[src/rtl/gpio_in_pkg.sv]
// Shared constants for the input GPIO responder: bus word map, data width and
// the debounce counter sizing helper.
package gpio_in_pkg;

  localparam int BUS_W = 32;

  localparam logic [1:0] GPIO_IN_ADDR_DATA = 2'd0;
  localparam logic [1:0] GPIO_IN_ADDR_RISE = 2'd1;
  localparam logic [1:0] GPIO_IN_ADDR_FALL = 2'd2;
  localparam logic [1:0] GPIO_IN_ADDR_PEND = 2'd3;

  // A 1-cycle filter still needs a 1-bit counter so the port widths stay legal.
  function automatic int cnt_w(input int cycles);
    return (cycles > 1) ? $clog2(cycles) : 1;
  endfunction

endpackage

[src/rtl/gpio_in_if.sv]
// Core peripheral bus slice seen by gpio_in: request/grant handshake plus
// word-addressed read/write data.
interface gpio_in_if;
  import gpio_in_pkg::*;

  logic             ce;
  logic             req;
  logic             we;
  logic [1:0]       addr;
  logic [BUS_W-1:0] wdata;
  logic             gnt;
  logic [BUS_W-1:0] rdata;

  modport master (output ce, req, we, addr, wdata, input gnt, rdata);
  modport slave  (input ce, req, we, addr, wdata, output gnt, rdata);
endinterface

[src/rtl/gpio_in_debounce.sv]
// One-pin debounce filter: the synchronized input must disagree with the
// accepted level for DEBOUNCE_CYCLES consecutive cycles before it is taken.
module gpio_in_debounce
  import gpio_in_pkg::*;
#(
  parameter int DEBOUNCE_CYCLES = 4
) (
  input  logic i_CLK,
  input  logic i_RST,
  input  logic din,
  output logic stable,
  output logic upd
);

  localparam int              CW      = cnt_w(DEBOUNCE_CYCLES);
  localparam logic [CW-1:0]   CNT_MAX = CW'(DEBOUNCE_CYCLES - 1);

  logic [CW-1:0] cnt;

  // upd is the acceptance strobe; the top uses it in the same cycle for edges.
  assign upd = (din != stable) && (cnt == CNT_MAX);

  always_ff @(posedge i_CLK) begin
    if (i_RST) begin
      cnt    <= '0;
      stable <= 1'b0;
    end else if (din == stable) begin
      cnt <= '0;
    end else if (upd) begin
      stable <= din;
      cnt    <= '0;
    end else begin
      cnt <= cnt + 1'b1;
    end
  end

endmodule

[src/rtl/gpio_in.sv]
// Input GPIO responder: synchronizer, per-pin debounce, rise/fall enables,
// W1C pending register and a registered level interrupt.
module gpio_in
  import gpio_in_pkg::*;
#(
  parameter int N_PINS          = 8,
  parameter int DEBOUNCE_CYCLES = 4
) (
  input  logic              i_CLK,
  input  logic              i_RST,
  gpio_in_if.slave          bus,
  input  logic [N_PINS-1:0] i_GPIO,
  output logic              o_IRQ
);

  logic [N_PINS-1:0] sync1, sync2;
  logic [N_PINS-1:0] stable, upd;
  logic [N_PINS-1:0] rise_en, fall_en, pend;
  logic [N_PINS-1:0] set_mask, clr_mask, wbits;
  logic              access, wr_en;
  logic              unused_wdata;

  for (genvar g = 0; g < N_PINS; g++) begin : g_pin
    gpio_in_debounce #(.DEBOUNCE_CYCLES(DEBOUNCE_CYCLES)) u_db (
      .i_CLK  (i_CLK),
      .i_RST  (i_RST),
      .din    (sync2[g]),
      .stable (stable[g]),
      .upd    (upd[g])
    );
  end

  assign access       = bus.req & bus.ce;
  assign wr_en        = access & bus.we;
  assign bus.gnt      = access;
  assign wbits        = bus.wdata[N_PINS-1:0];
  assign unused_wdata = ^bus.wdata;

  // sync2 is the value being accepted when upd fires, so it gives the edge direction.
  assign set_mask = upd & ((sync2 & rise_en) | (~sync2 & fall_en));
  assign clr_mask = (wr_en && bus.addr == GPIO_IN_ADDR_PEND) ? wbits : '0;

  always_ff @(posedge i_CLK) begin
    if (i_RST) begin
      sync1   <= '0;
      sync2   <= '0;
      rise_en <= '0;
      fall_en <= '0;
      pend    <= '0;
      o_IRQ   <= 1'b0;
    end else begin
      sync1 <= i_GPIO;
      sync2 <= sync1;
      if (wr_en && bus.addr == GPIO_IN_ADDR_RISE) rise_en <= wbits;
      if (wr_en && bus.addr == GPIO_IN_ADDR_FALL) fall_en <= wbits;
      // A new edge beats a simultaneous clear of the same bit.
      pend  <= (pend & ~clr_mask) | set_mask;
      o_IRQ <= |pend;
    end
  end

  always_comb begin
    bus.rdata = '0;
    case (bus.addr)
      GPIO_IN_ADDR_DATA: bus.rdata[N_PINS-1:0] = stable;
      GPIO_IN_ADDR_RISE: bus.rdata[N_PINS-1:0] = rise_en;
      GPIO_IN_ADDR_FALL: bus.rdata[N_PINS-1:0] = fall_en;
      default:           bus.rdata[N_PINS-1:0] = pend;
    endcase
  end

endmodule

[src/flat_wrapper.sv]
// flat-port wrapper written by rule: the top's interface ports become plain ports
module gpio_in_flat import gpio_in_pkg::*;
#(
  parameter int N_PINS          = 8,
  parameter int DEBOUNCE_CYCLES = 4
)
  (i_CLK, i_RST, i_GPIO, o_IRQ, bus_ce, bus_req, bus_we, bus_addr, bus_wdata, bus_gnt, bus_rdata);
  gpio_in_if bus_i ();
  input  logic i_CLK;
  input  logic i_RST;
  input  logic [N_PINS-1:0] i_GPIO;
  output logic o_IRQ;
  input wire logic [$bits(bus_i.ce)-1:0] bus_ce;
  input wire logic [$bits(bus_i.req)-1:0] bus_req;
  input wire logic [$bits(bus_i.we)-1:0] bus_we;
  input wire logic [$bits(bus_i.addr)-1:0] bus_addr;
  input wire logic [$bits(bus_i.wdata)-1:0] bus_wdata;
  output wire logic [$bits(bus_i.gnt)-1:0] bus_gnt;
  output wire logic [$bits(bus_i.rdata)-1:0] bus_rdata;
  assign bus_i.ce = bus_ce;
  assign bus_i.req = bus_req;
  assign bus_i.we = bus_we;
  assign bus_i.addr = bus_addr;
  assign bus_i.wdata = bus_wdata;
  assign bus_gnt = bus_i.gnt;
  assign bus_rdata = bus_i.rdata;
  gpio_in #(.N_PINS(N_PINS), .DEBOUNCE_CYCLES(DEBOUNCE_CYCLES)) u_core (.i_CLK(i_CLK), .i_RST(i_RST), .bus(bus_i), .i_GPIO(i_GPIO), .o_IRQ(o_IRQ));
endmodule
[config.mk]
export PLATFORM = ihp-sg13g2
export DESIGN_NAME = gpio_in_flat
export DESIGN_NICKNAME = d
export VERILOG_FILES = /design/src/rtl/gpio_in_pkg.sv /design/src/rtl/gpio_in_if.sv /design/src/rtl/gpio_in_debounce.sv /design/src/rtl/gpio_in.sv /design/src/flat_wrapper.sv
export SDC_FILE = /design/constraint.sdc
export NUM_CORES = 1
export LEC_CHECK = 0
export ABC_AREA = 0
export BUFFER_PORTS_ARGS = -buffer_cell sg13g2_buf_2
export CORE_MARGIN = 22
export CORE_UTILIZATION = 44
export DETAILED_ROUTE_END_ITERATION = 10
export PLACE_DENSITY_LB_ADDON = 0.05
export SKIP_CTS_REPAIR_TIMING = 1
export SLEW_MARGIN = 10
export SYNTH_ARGS = -nofsm -noshare
export SYNTH_HDL_FRONTEND = slang
export SYNTH_SLANG_ARGS = --single-unit
[constraint.sdc]
create_clock -name i_CLK -period 1 [get_ports i_CLK]
set_input_delay 0 -clock i_CLK [delete_from_list [all_inputs] [get_ports i_CLK]]
set_output_delay 0 -clock i_CLK [all_outputs]
set_load 0.05 [all_outputs]
==> results of run 1 <==
==> flip-flops by register name, summed over array words and instances (netlist names) <==
name,cells
u_core.g_pin.u_db.cnt,16
u_core.fall_en,8
u_core.g_pin.u_db.stable,8
u_core.pend,8
u_core.rise_en,8
u_core.sync1,8
u_core.sync2,8
u_core.o_IRQ,1
==> cells in the mapped netlist (all sizes together) <==
master,n
tiehi,1
nand3b,16
and2,1
a21oi,17
mux2,16
nor2b,40
dfrbpq,65
nand2,24
nand4,2
nand3,8
or2,1
buf,37
tielo,1
nor3,16
xnor2,16
nor2,1
nor4,2
a21o,8
mux4,8
o21ai,8
==> kinds of logic (layout without fill, tap and decap cells) <==
| family | after synthesis | after routing |
|---|---|---|
| flops | 65 | 65 |
| compound gates | 33 | 33 |
| simple gates | 111 | 111 |
| buf+inv | 37 | 105 |
| other cells | 2 | 89 |
| xor+xnor | 16 | 16 |
| mux | 24 | 24 |
==> stage by stage <==
stage	instance area, sq um	utilization	hold slack, ns
finish	7301	0.5855	0.02893
global route	7301	0.5855	0.04747
CTS	6975	0.5593	-0.1992
detailed placement	6501	0.5213	0.1556
global placement	6501	0.5213	0.1537
floorplan	6352	-	0.09013
==> area by class of cell <==
type / instances / area [sq um]
clock buffers: 17 / 391.9
clock inverters: 15 / 81.65
fillers: 679 / 5169
multi-input cells: 184 / 2186
flip-flops and latches: 65 / 3184
tie cells: 89 / 645.9
repair buffers: 73 / 811.0
==> tightest hold or removal path, delay by kind of cell <==
kind / cells / cell delay (ns)
AO/OA/AOI/OAI: 2 / 0.12
buffers and inverters: 1 / 0.11
AND/OR/NAND/NOR: 1 / 0.06
==> cell usage in the layout, fill, tap and decap left out, types with 14 or more instances in the layout <==
master,count
a21oi_1,17
buf_1,14
buf_2,37
buf_8,18
dfrbpq_1,65
dlygate4sd3_1,20
inv_1,15
mux2_1,16
nand2_1,24
nand3b_1,16
nor2b_1,40
nor3_1,16
tiehi,65
tielo,24
xnor2_1,16
==> worst max path at each step <==
stage / slack [ns] / endpoint / cells after the start
final: 0.09 / bus_rdata[3] / 2
after global routing: 0.02 / bus_rdata[6] / 2
after CTS: 0.07 / bus_rdata[0] / 2
after detailed placement: 0.18 / u_core.fall_en[3] / 5
after global placement: 0.16 / u_core.fall_en[3] / 5
after floorplan: 0.30 / u_core.fall_en[6] / 4
==> where the power goes <==
group | switching, mW | total [mW] | internal [mW]
logic | 0.213 | 0.376 | 0.163
registers | 0.0196 | 3.59 | 3.57
clock network | 0.767 | 2.02 | 1.25
==> metal layers <==
metal / share of wire / track usage
Metal5: 0 / 0
Metal4: 0.0065 / 0
Metal3: 0.45 / 0.08655
Metal2: 0.55 / 0.1327
==> flow_metrics.py, run 1 <==
metrics = {
    "sta": {
        "drv_slew": 0,
        "fin_crit_sh": 0.9117,
        "fmax_mhz": 1097,
        "grt_setup_unrepaired": "false",
        "finalSetupViolCount": 0,
        "min_period_ns": 0.9117,
        "slew_headroom": 0.8942,
        "drv_fanout": 1,
        "hold_viol_final": 0,
        "fin_skew_ns": 0.002176,
        "final.setup.tns_ns": 0,
        "worst_slew_pin_slew_ns": 0.2652,
        "setup_ws_ns": 0.08827,
    },
    "synthesis": {
        "synthCells": 288,
        "synth_mux_area_frac": 0.1040,
        "synth_cell_types": 24,
        "syn_area_sq_mm": 0.005721,
        "yosys.area.top_type": "dfrbpq_1",
        "ys_warn_count": 1,
        "yosys-top-cells-area": "dfrbpq_1 (56%), nor2b_1 (6.3%), mux4_1 (5.3%)",
        "avgSynthCellArea_sq_um": 19.86,
        "synth_xor_area_frac": 0.04060,
        "yosysTopAreaCellShare": 0.5566,
        "ys_seq_area_frac": 0.5566,
        "synth_seq_cells": 65,
        "synth_compound_area_frac": 0.05741,
        "synth_comb_area_leader": "simple AND/OR/NAND/NOR gates",
        "yosys.area_share.simple": 0.1801,
    },
    "global_routing": {
        "antenna_found_initial": 0,
        "grt_pass1_wl_um": 14340,
        "first_global_vias": 2240,
        "track_usage": 0.05347,
        "grt_max_degree": 17,
        "grt.overflow.total": 0,
    },
    "drt": {
        "detail_route.first_pass.iterations": 4,
        "drt-metal2-wl_um": 5091,
        "vias": 2139,
        "routedWlPerCell_um": 21.04,
        "totalWireLength_um": 9320,
        "viasPerCell": 4.828,
        "drtIter0Drc": 98,
        "drc": 0,
        "routed-wl-metal4_um": 61,
        "postRouteAntennaNets": 0,
        "routed-wl-metal3_um": 4168,
    },
    "setup_path": {
        "cpLargestDelayFamily": "flip-flops",
        "crit_chain": "mux4_1, buf_2",
        "critPathMaxStageDelay_ns": 0.23,
        "crit_path_end_kind": "primary output",
        "ff2ff_path_depth": 3,
        "worstReg2RegEnd": "u_core.pend[4]",
        "criticalPathCategory": "reg -> out",
        "crit_required_ns": 1.00,
        "critPathMaxFanout": 5,
        "reg2reg_slack_ns": 0.33,
        "arrival_ns": 0.91,
        "r2r-start": "u_core.g_pin[4].u_db.stable",
        "startpoint": "u_core.g_pin[3].u_db.stable",
        "start_kind": "flip-flop",
        "cp_slowest_cell": "dfrbpq_1",
        "cp_num_buf_inv": 1,
    },
    "status": {
        "outcome": "finished, violations left",
        "violations": "max-fanout violations",
    },
    "cells_and_area": {
        "finalNonFillerCells": 443,
        "n_antenna_cell": 0,
        "drive_above_1_share": 0.1287,
        "final_nets": 477,
        "syn_to_final_growth_pct": 27.62,
    },
    "min_path": {
        "hold_depth": 4,
        "min_path_type": "in -> reg",
        "hp-start": "bus_addr[1]",
        "hold_path_end": "u_core.pend[2]",
    },
    "cts": {
        "cts_tree": "built",
        "clock-sinks": 65,
        "h-tree-depth": 4,
        "cts_buffers": 17,
        "cts_root_buffer": "buf_4",
        "insertion_delay_ns": 0.33,
        "clk_pin_slew_ns": 0.03,
        "cts_buffer_depth": 2,
    },
    "die": {
        "start_util": 0.4588,
        "die_w_um": 158.0,
        "core_sq_mm": 0.01247,
        "io_pins": 81,
        "taps": 0,
        "die-area_sq_mm": 0.02497,
        "num_rows": 29,
        "chipHeight_um": 158.0,
    },
    "place": {
        "place_inst": 391,
        "dp_hpwl_um": 7048,
        "gp_congestion": 0.5467,
        "portBuffers": 32,
        "pre_cts_ws_ns": 0.1763,
    },
    "power": {
        "vdd_drop_max_mv": 7.709,
        "p_total_mw": 5.980,
        "power_density_mw_per_mm2": 819.0,
        "leakagePower_nw": 357.3,
    },
    "job": {
        "maxCapViolCount": 0,
    },
}
Note: power is estimated with default switching activity, not from simulation.
==> inputs of run 2 (changes only) <==
--- a/config.mk
+++ b/config.mk
@@ -9,9 +9,10 @@
 export BUFFER_PORTS_ARGS = -buffer_cell sg13g2_buf_2
 export CORE_MARGIN = 22
 export CORE_UTILIZATION = 44
+export CTS_CLUSTER_DIAMETER = 40
 export DETAILED_ROUTE_END_ITERATION = 10
+export GPL_TIMING_DRIVEN = 0
 export PLACE_DENSITY_LB_ADDON = 0.05
-export SKIP_CTS_REPAIR_TIMING = 1
 export SLEW_MARGIN = 10
 export SYNTH_ARGS = -nofsm -noshare
 export SYNTH_HDL_FRONTEND = slang
==> flow_metrics.py, run 2 (synthesized netlist as in run 1, its figures left out) <==
metrics = {
    "cells_and_area": {
        "largest-register": "u_core.g_pin.u_db.cnt",
        "final_cell_mix": "dfrbpq_1 (65), tiehi (65), nor2b_1 (40), buf_1 (39), buf_2 (36)",
        "final_area_sq_mm": 0.007662,
        "multi_input_area_sq_mm": 0.002186,
        "utilization": 0.6144,
        "finalNonFillerCells": 477,
        "regArea_sq_mm": 0.003184,
        "largest_reg_flops": 16,
        "n_antenna_cell": 0,
        "syn_to_final_growth_pct": 33.94,
        "drive_above_1_share": 0.1237,
        "fill_cells": 636,
        "final_nets": 511,
    },
    "setup_path": {
        "criticalPathCategory": "in -> reg",
        "crit_path_end_kind": "flip-flop",
        "critPathMaxFanout": 8,
        "crit_required_ns": 1.21,
        "arrival_ns": 1.15,
        "start_kind": "input pin",
    },
    "sta": {
        "finalSetupViolCount": 0,
        "min_period_ns": 0.9402,
        "fmax_mhz": 1064,
        "grt_setup_unrepaired": "false",
        "worst_slew_pin_slew_ns": 0.3174,
        "drv_fanout": 1,
        "slew_headroom": 0.8734,
        "fin_skew_ns": 0.003242,
        "hold_viol_final": 0,
        "final.setup.tns_ns": 0,
        "drv_slew": 0,
        "fin_crit_sh": 0.9402,
    },
    "drt": {
        "routedWlPerCell_um": 23.56,
        "drc": 0,
        "detail_route.first_pass.iterations": 4,
        "vias": 2347,
        "postRouteAntennaNets": 0,
        "totalWireLength_um": 11240,
        "viasPerCell": 4.920,
        "drtIter0Drc": 109,
    },
    "cts": {
        "cts_buffer_depth": 2,
        "h-tree-depth": 4,
        "cts_tree": "built",
        "clock-sinks": 65,
        "cts_root_buffer": "buf_4",
        "insertion_delay_ns": 0.34,
        "clk_pin_slew_ns": 0.03,
        "cts_buffers": 17,
    },
    "die": {
        "core_sq_mm": 0.01247,
        "io_pins": 81,
        "taps": 0,
        "chipHeight_um": 158.0,
        "start_util": 0.4588,
        "num_rows": 29,
        "die_w_um": 158.0,
        "die-area_sq_mm": 0.02497,
    },
    "global_routing": {
        "grt_pass1_wl_um": 17090,
        "grt.overflow.total": 0,
        "grt_max_degree": 17,
        "antenna_found_initial": 0,
        "track_usage": 0.06510,
        "first_global_vias": 2443,
    },
    "power": {
        "power_density_mw_per_mm2": 789.1,
        "leakagePower_nw": 347.0,
        "vdd_drop_max_mv": 6.427,
        "p_total_mw": 6.046,
    },
    "status": {
        "outcome": "finished, violations left",
        "violations": "max-fanout violations",
    },
    "job": {
        "maxCapViolCount": 0,
    },
    "place": {
        "place_area_sq_mm": 0.006702,
        "dp_hpwl_um": 8210,
        "place_inst": 416,
        "portBuffers": 29,
        "gp_congestion": 0.5481,
    },
    "min_path": {
        "min_path_type": "in -> reg",
    },
}
-- run 2: cell count changes in the layout (fill, tap and decap cells not counted) --
cell           previous run  this run
dlygate4sd3_1            20        27
buf_1                    14        39
buf_4                     1         3
buf_16                    0         1
buf_2                    37        36
-- run 2: area by class of cell --
class | count | area share
clock inverters | 15 | 0.01066
multi-input cells | 184 | 0.2853
tie cells | 89 | 0.08430
flip-flops and latches | 65 | 0.4156
plain buffers | 37 | 0.04381
repair buffers | 70 | 0.1092
clock buffers | 17 | 0.05115
-- run 2: through the flow --
stage	setup slack (ns)	hold WS (ns)
after floorplan	0.2981	0.09013
after global placement	0.009157	0.1536
after detailed placement	-0.3995	0.1537
after CTS	0.01633	0.03715
after global routing	0.01349	0.04469
final	0.05982	0.05527
-- run 2: layer usage --
metal / vias up / wire, um / global-route usage / part of all wire
Metal1: 1317 / - / - / -
Metal2: 995 / 5967 / 0.1617 / 0.53
Metal3: 35 / 5098 / 0.1053 / 0.45
Metal4: 0 / 170 / 0 / 0.015
Metal5: - / 0 / 0 / 0
-- run 2: final timing paths --
path | from | end | slack, ns | cells after the start
setup reg to reg | u_core.fall_en[6] | u_core.fall_en[6] | 0.09 | 3
hold / removal | bus_addr[0] | u_core.pend[7] | 0.06 | 5
setup / recovery | i_RST | u_core.fall_en[6] | 0.06 | 7
hold reg to reg | u_core.sync1[0] | u_core.sync2[0] | 0.26 | 1
-- run 2: critical path, stage by stage --
cell and delay [ns]:
buf_2 0.06, buf_1 0.18, buf_1 0.15, buf_2 0.16
nor2b_1 0.08, mux2_1 0.13, dlygate4sd3_1 0.39
-- run 2: power breakdown --
| part | internal [mW] | switching [mW] |
|---|---|---|
| Sequential | 3.57 | 0.0200 |
| Combinational | 0.185 | 0.239 |
| Clock | 1.25 | 0.785 |
-- run 2: repair_timing --
| item | CTS | global route |
|---|---|---|
| hold buffers | 27 | 0 |
| gates resized for setup | 4 | 2 |
| pin swaps | 0 | 1 |
| setup endpoints to repair | 15 | 8 |
| setup buffers | 0 | 2 |
| endpoints found under the hold margin | 32 | 0 |
==> inputs of run 3 (changes only) <==
--- a/config.mk
+++ b/config.mk
@@ -7,6 +7,9 @@
 export LEC_CHECK = 0
 export ABC_AREA = 0
 export BUFFER_PORTS_ARGS = -buffer_cell sg13g2_buf_2
+export CAP_MARGIN = 20
+export CELL_PAD_IN_SITES_DETAIL_PLACEMENT = 1
+export CELL_PAD_IN_SITES_GLOBAL_PLACEMENT = 1
 export CORE_MARGIN = 22
 export CORE_UTILIZATION = 44
 export CTS_CLUSTER_DIAMETER = 40
==> flow_metrics.py, run 3 (synthesized netlist as in run 1, its figures left out) <==
metrics = {
    "setup_path": {
        "start_kind": "flip-flop",
        "crit_required_ns": 1.00,
        "cpLargestDelayFamily": "flip-flops",
        "critPathMaxFanout": 5,
        "crit_path_end_kind": "primary output",
        "cp_num_buf_inv": 1,
        "critPathMaxStageDelay_ns": 0.24,
        "cp_slowest_cell": "dfrbpq_1",
        "reg2reg_slack_ns": 0.09,
        "arrival_ns": 0.93,
        "crit_chain": "mux4_1, buf_2",
        "criticalPathCategory": "reg -> out",
    },
    "die": {
        "taps": 0,
        "chipHeight_um": 158.0,
        "num_rows": 29,
        "core_sq_mm": 0.01247,
        "io_pins": 81,
        "die-area_sq_mm": 0.02497,
        "start_util": 0.4588,
        "die_w_um": 158.0,
    },
    "cts": {
        "cts_buffers": 17,
        "cts_tree": "built",
        "cts_buffer_depth": 2,
        "clk_pin_slew_ns": 0.03,
        "clock-sinks": 65,
        "h-tree-depth": 4,
        "cts_root_buffer": "buf_4",
        "insertion_delay_ns": 0.34,
    },
    "power": {
        "p_total_mw": 6.054,
        "leakagePower_nw": 293.8,
        "vdd_drop_max_mv": 7.613,
        "power_density_mw_per_mm2": 789.3,
    },
    "drt": {
        "vias": 2411,
        "drt-metal2-wl_um": 6890,
        "totalWireLength_um": 12340,
        "detail_route.first_pass.iterations": 4,
        "routed-wl-metal3_um": 5386,
        "viasPerCell": 5.044,
        "postRouteAntennaNets": 0,
        "drc": 0,
        "drtIter0Drc": 78,
        "route.top_layer_used": "Metal4",
        "routedWlPerCell_um": 25.82,
        "routed-wl-metal4_um": 63,
    },
    "sta": {
        "final.setup.tns_ns": 0,
        "slew_headroom": 0.8677,
        "min_period_ns": 0.9277,
        "drv_slew": 0,
        "fin_crit_sh": 0.9277,
        "finalSetupViolCount": 0,
        "grt_setup_unrepaired": "false",
        "hold_viol_final": 0,
        "worst_slew_pin_slew_ns": 0.3317,
        "drv_fanout": 1,
        "fmax_mhz": 1078,
        "fin_skew_ns": 0.003345,
        "hold_ws_ns": 0.04464,
    },
    "status": {
        "violations": "max-fanout violations",
        "outcome": "finished, violations left",
    },
    "global_routing": {
        "first_global_vias": 2586,
        "grt_max_degree": 17,
        "antenna_found_initial": 0,
        "grt.overflow.total": 0,
        "track_usage": 0.07121,
        "grt_pass1_wl_um": 18660,
    },
    "cells_and_area": {
        "n_antenna_cell": 0,
        "syn_to_final_growth_pct": 34.06,
        "regArea_sq_mm": 0.003184,
        "largest_reg_flops": 16,
        "finalNonFillerCells": 478,
        "fill_cells": 806,
        "final_nets": 512,
        "final_cell_mix": "dfrbpq_1 (65), tiehi (65), nor2b_1 (40), buf_1 (39), buf_2 (37)",
        "largest-register": "u_core.g_pin.u_db.cnt",
        "drive_above_1_share": 0.1276,
        "multi_input_area_sq_mm": 0.002186,
    },
    "place": {
        "portBuffers": 29,
        "gp_congestion": 0.5402,
        "place_inst": 416,
        "dp_hpwl_um": 9124,
    },
    "job": {
        "maxCapViolCount": 0,
    },
    "min_path": {
        "min_path_type": "in -> reg",
    },
}
==> run 3: area by class of cell <==
cell class	instances	share of cell area
flip-flops and latches	65	0.4152
multi-input cells	184	0.2851
repair buffers	71	0.1100
tie cells	89	0.08422
clock buffers	17	0.05110
plain buffers	37	0.04377
clock inverters	15	0.01065
==> run 3: worst min-delay path, cell delays in order <==
cell,delay (ns)
buf_16,0.06
nand4_1,0.04
buf_4,0.09
o21ai_1,0.07
a21oi_1,0.07
==> run 3: metal layers <==
layer | up-vias | GRT usage
Metal1 | 1307 | -
Metal2 | 1094 | 0.1832
Metal3 | 10 | 0.1093
Metal4 | 0 | 0.001310
Metal5 | - | 0
==> run 3: where the power goes <==
part | switching (mW) | internal (mW) | total, mW
combinational | 0.245 | 0.186 | 0.432
clock | 0.785 | 1.25 | 2.04
sequential | 0.0208 | 3.57 | 3.59
total | 1.05 | 5.00 | 6.05
==> run 3: what timing repair did <==
item                       4_1_cts  5_1_grt
setup buffers                    0        4
hold endpoints to repair        32        0
hold buffers                    26        0
pin swaps                        0        1
setup endpoints to repair       17       17
gates resized for setup          5        4
==> run 3: final timing paths <==
path,startpoint,to,depth (start not counted)
worst min register to register,u_core.sync1[2],u_core.sync2[2],1
worst max register to register,u_core.fall_en[0],u_core.fall_en[0],3
worst max-delay path,u_core.g_pin[2].u_db.stable,bus_rdata[2],2
worst min-delay path,bus_addr[0],u_core.pend[7],5
==> run 3: stage by stage <==
| step | area, sq um | setup WS [ns] | util |
|---|---|---|---|
| 4_1_cts | 7613 | 0.01924 | 0.6105 |
| 3_3_place_gp | 6615 | 0.006250 | 0.5305 |
| 3_5_place_dp | 6702 | -0.3929 | 0.5375 |
| 2_1_floorplan | 6352 | 0.2981 | - |
| 6_report | 7669 | 0.07226 | 0.6150 |
| 5_1_grt | 7669 | 0.006667 | 0.6150 |
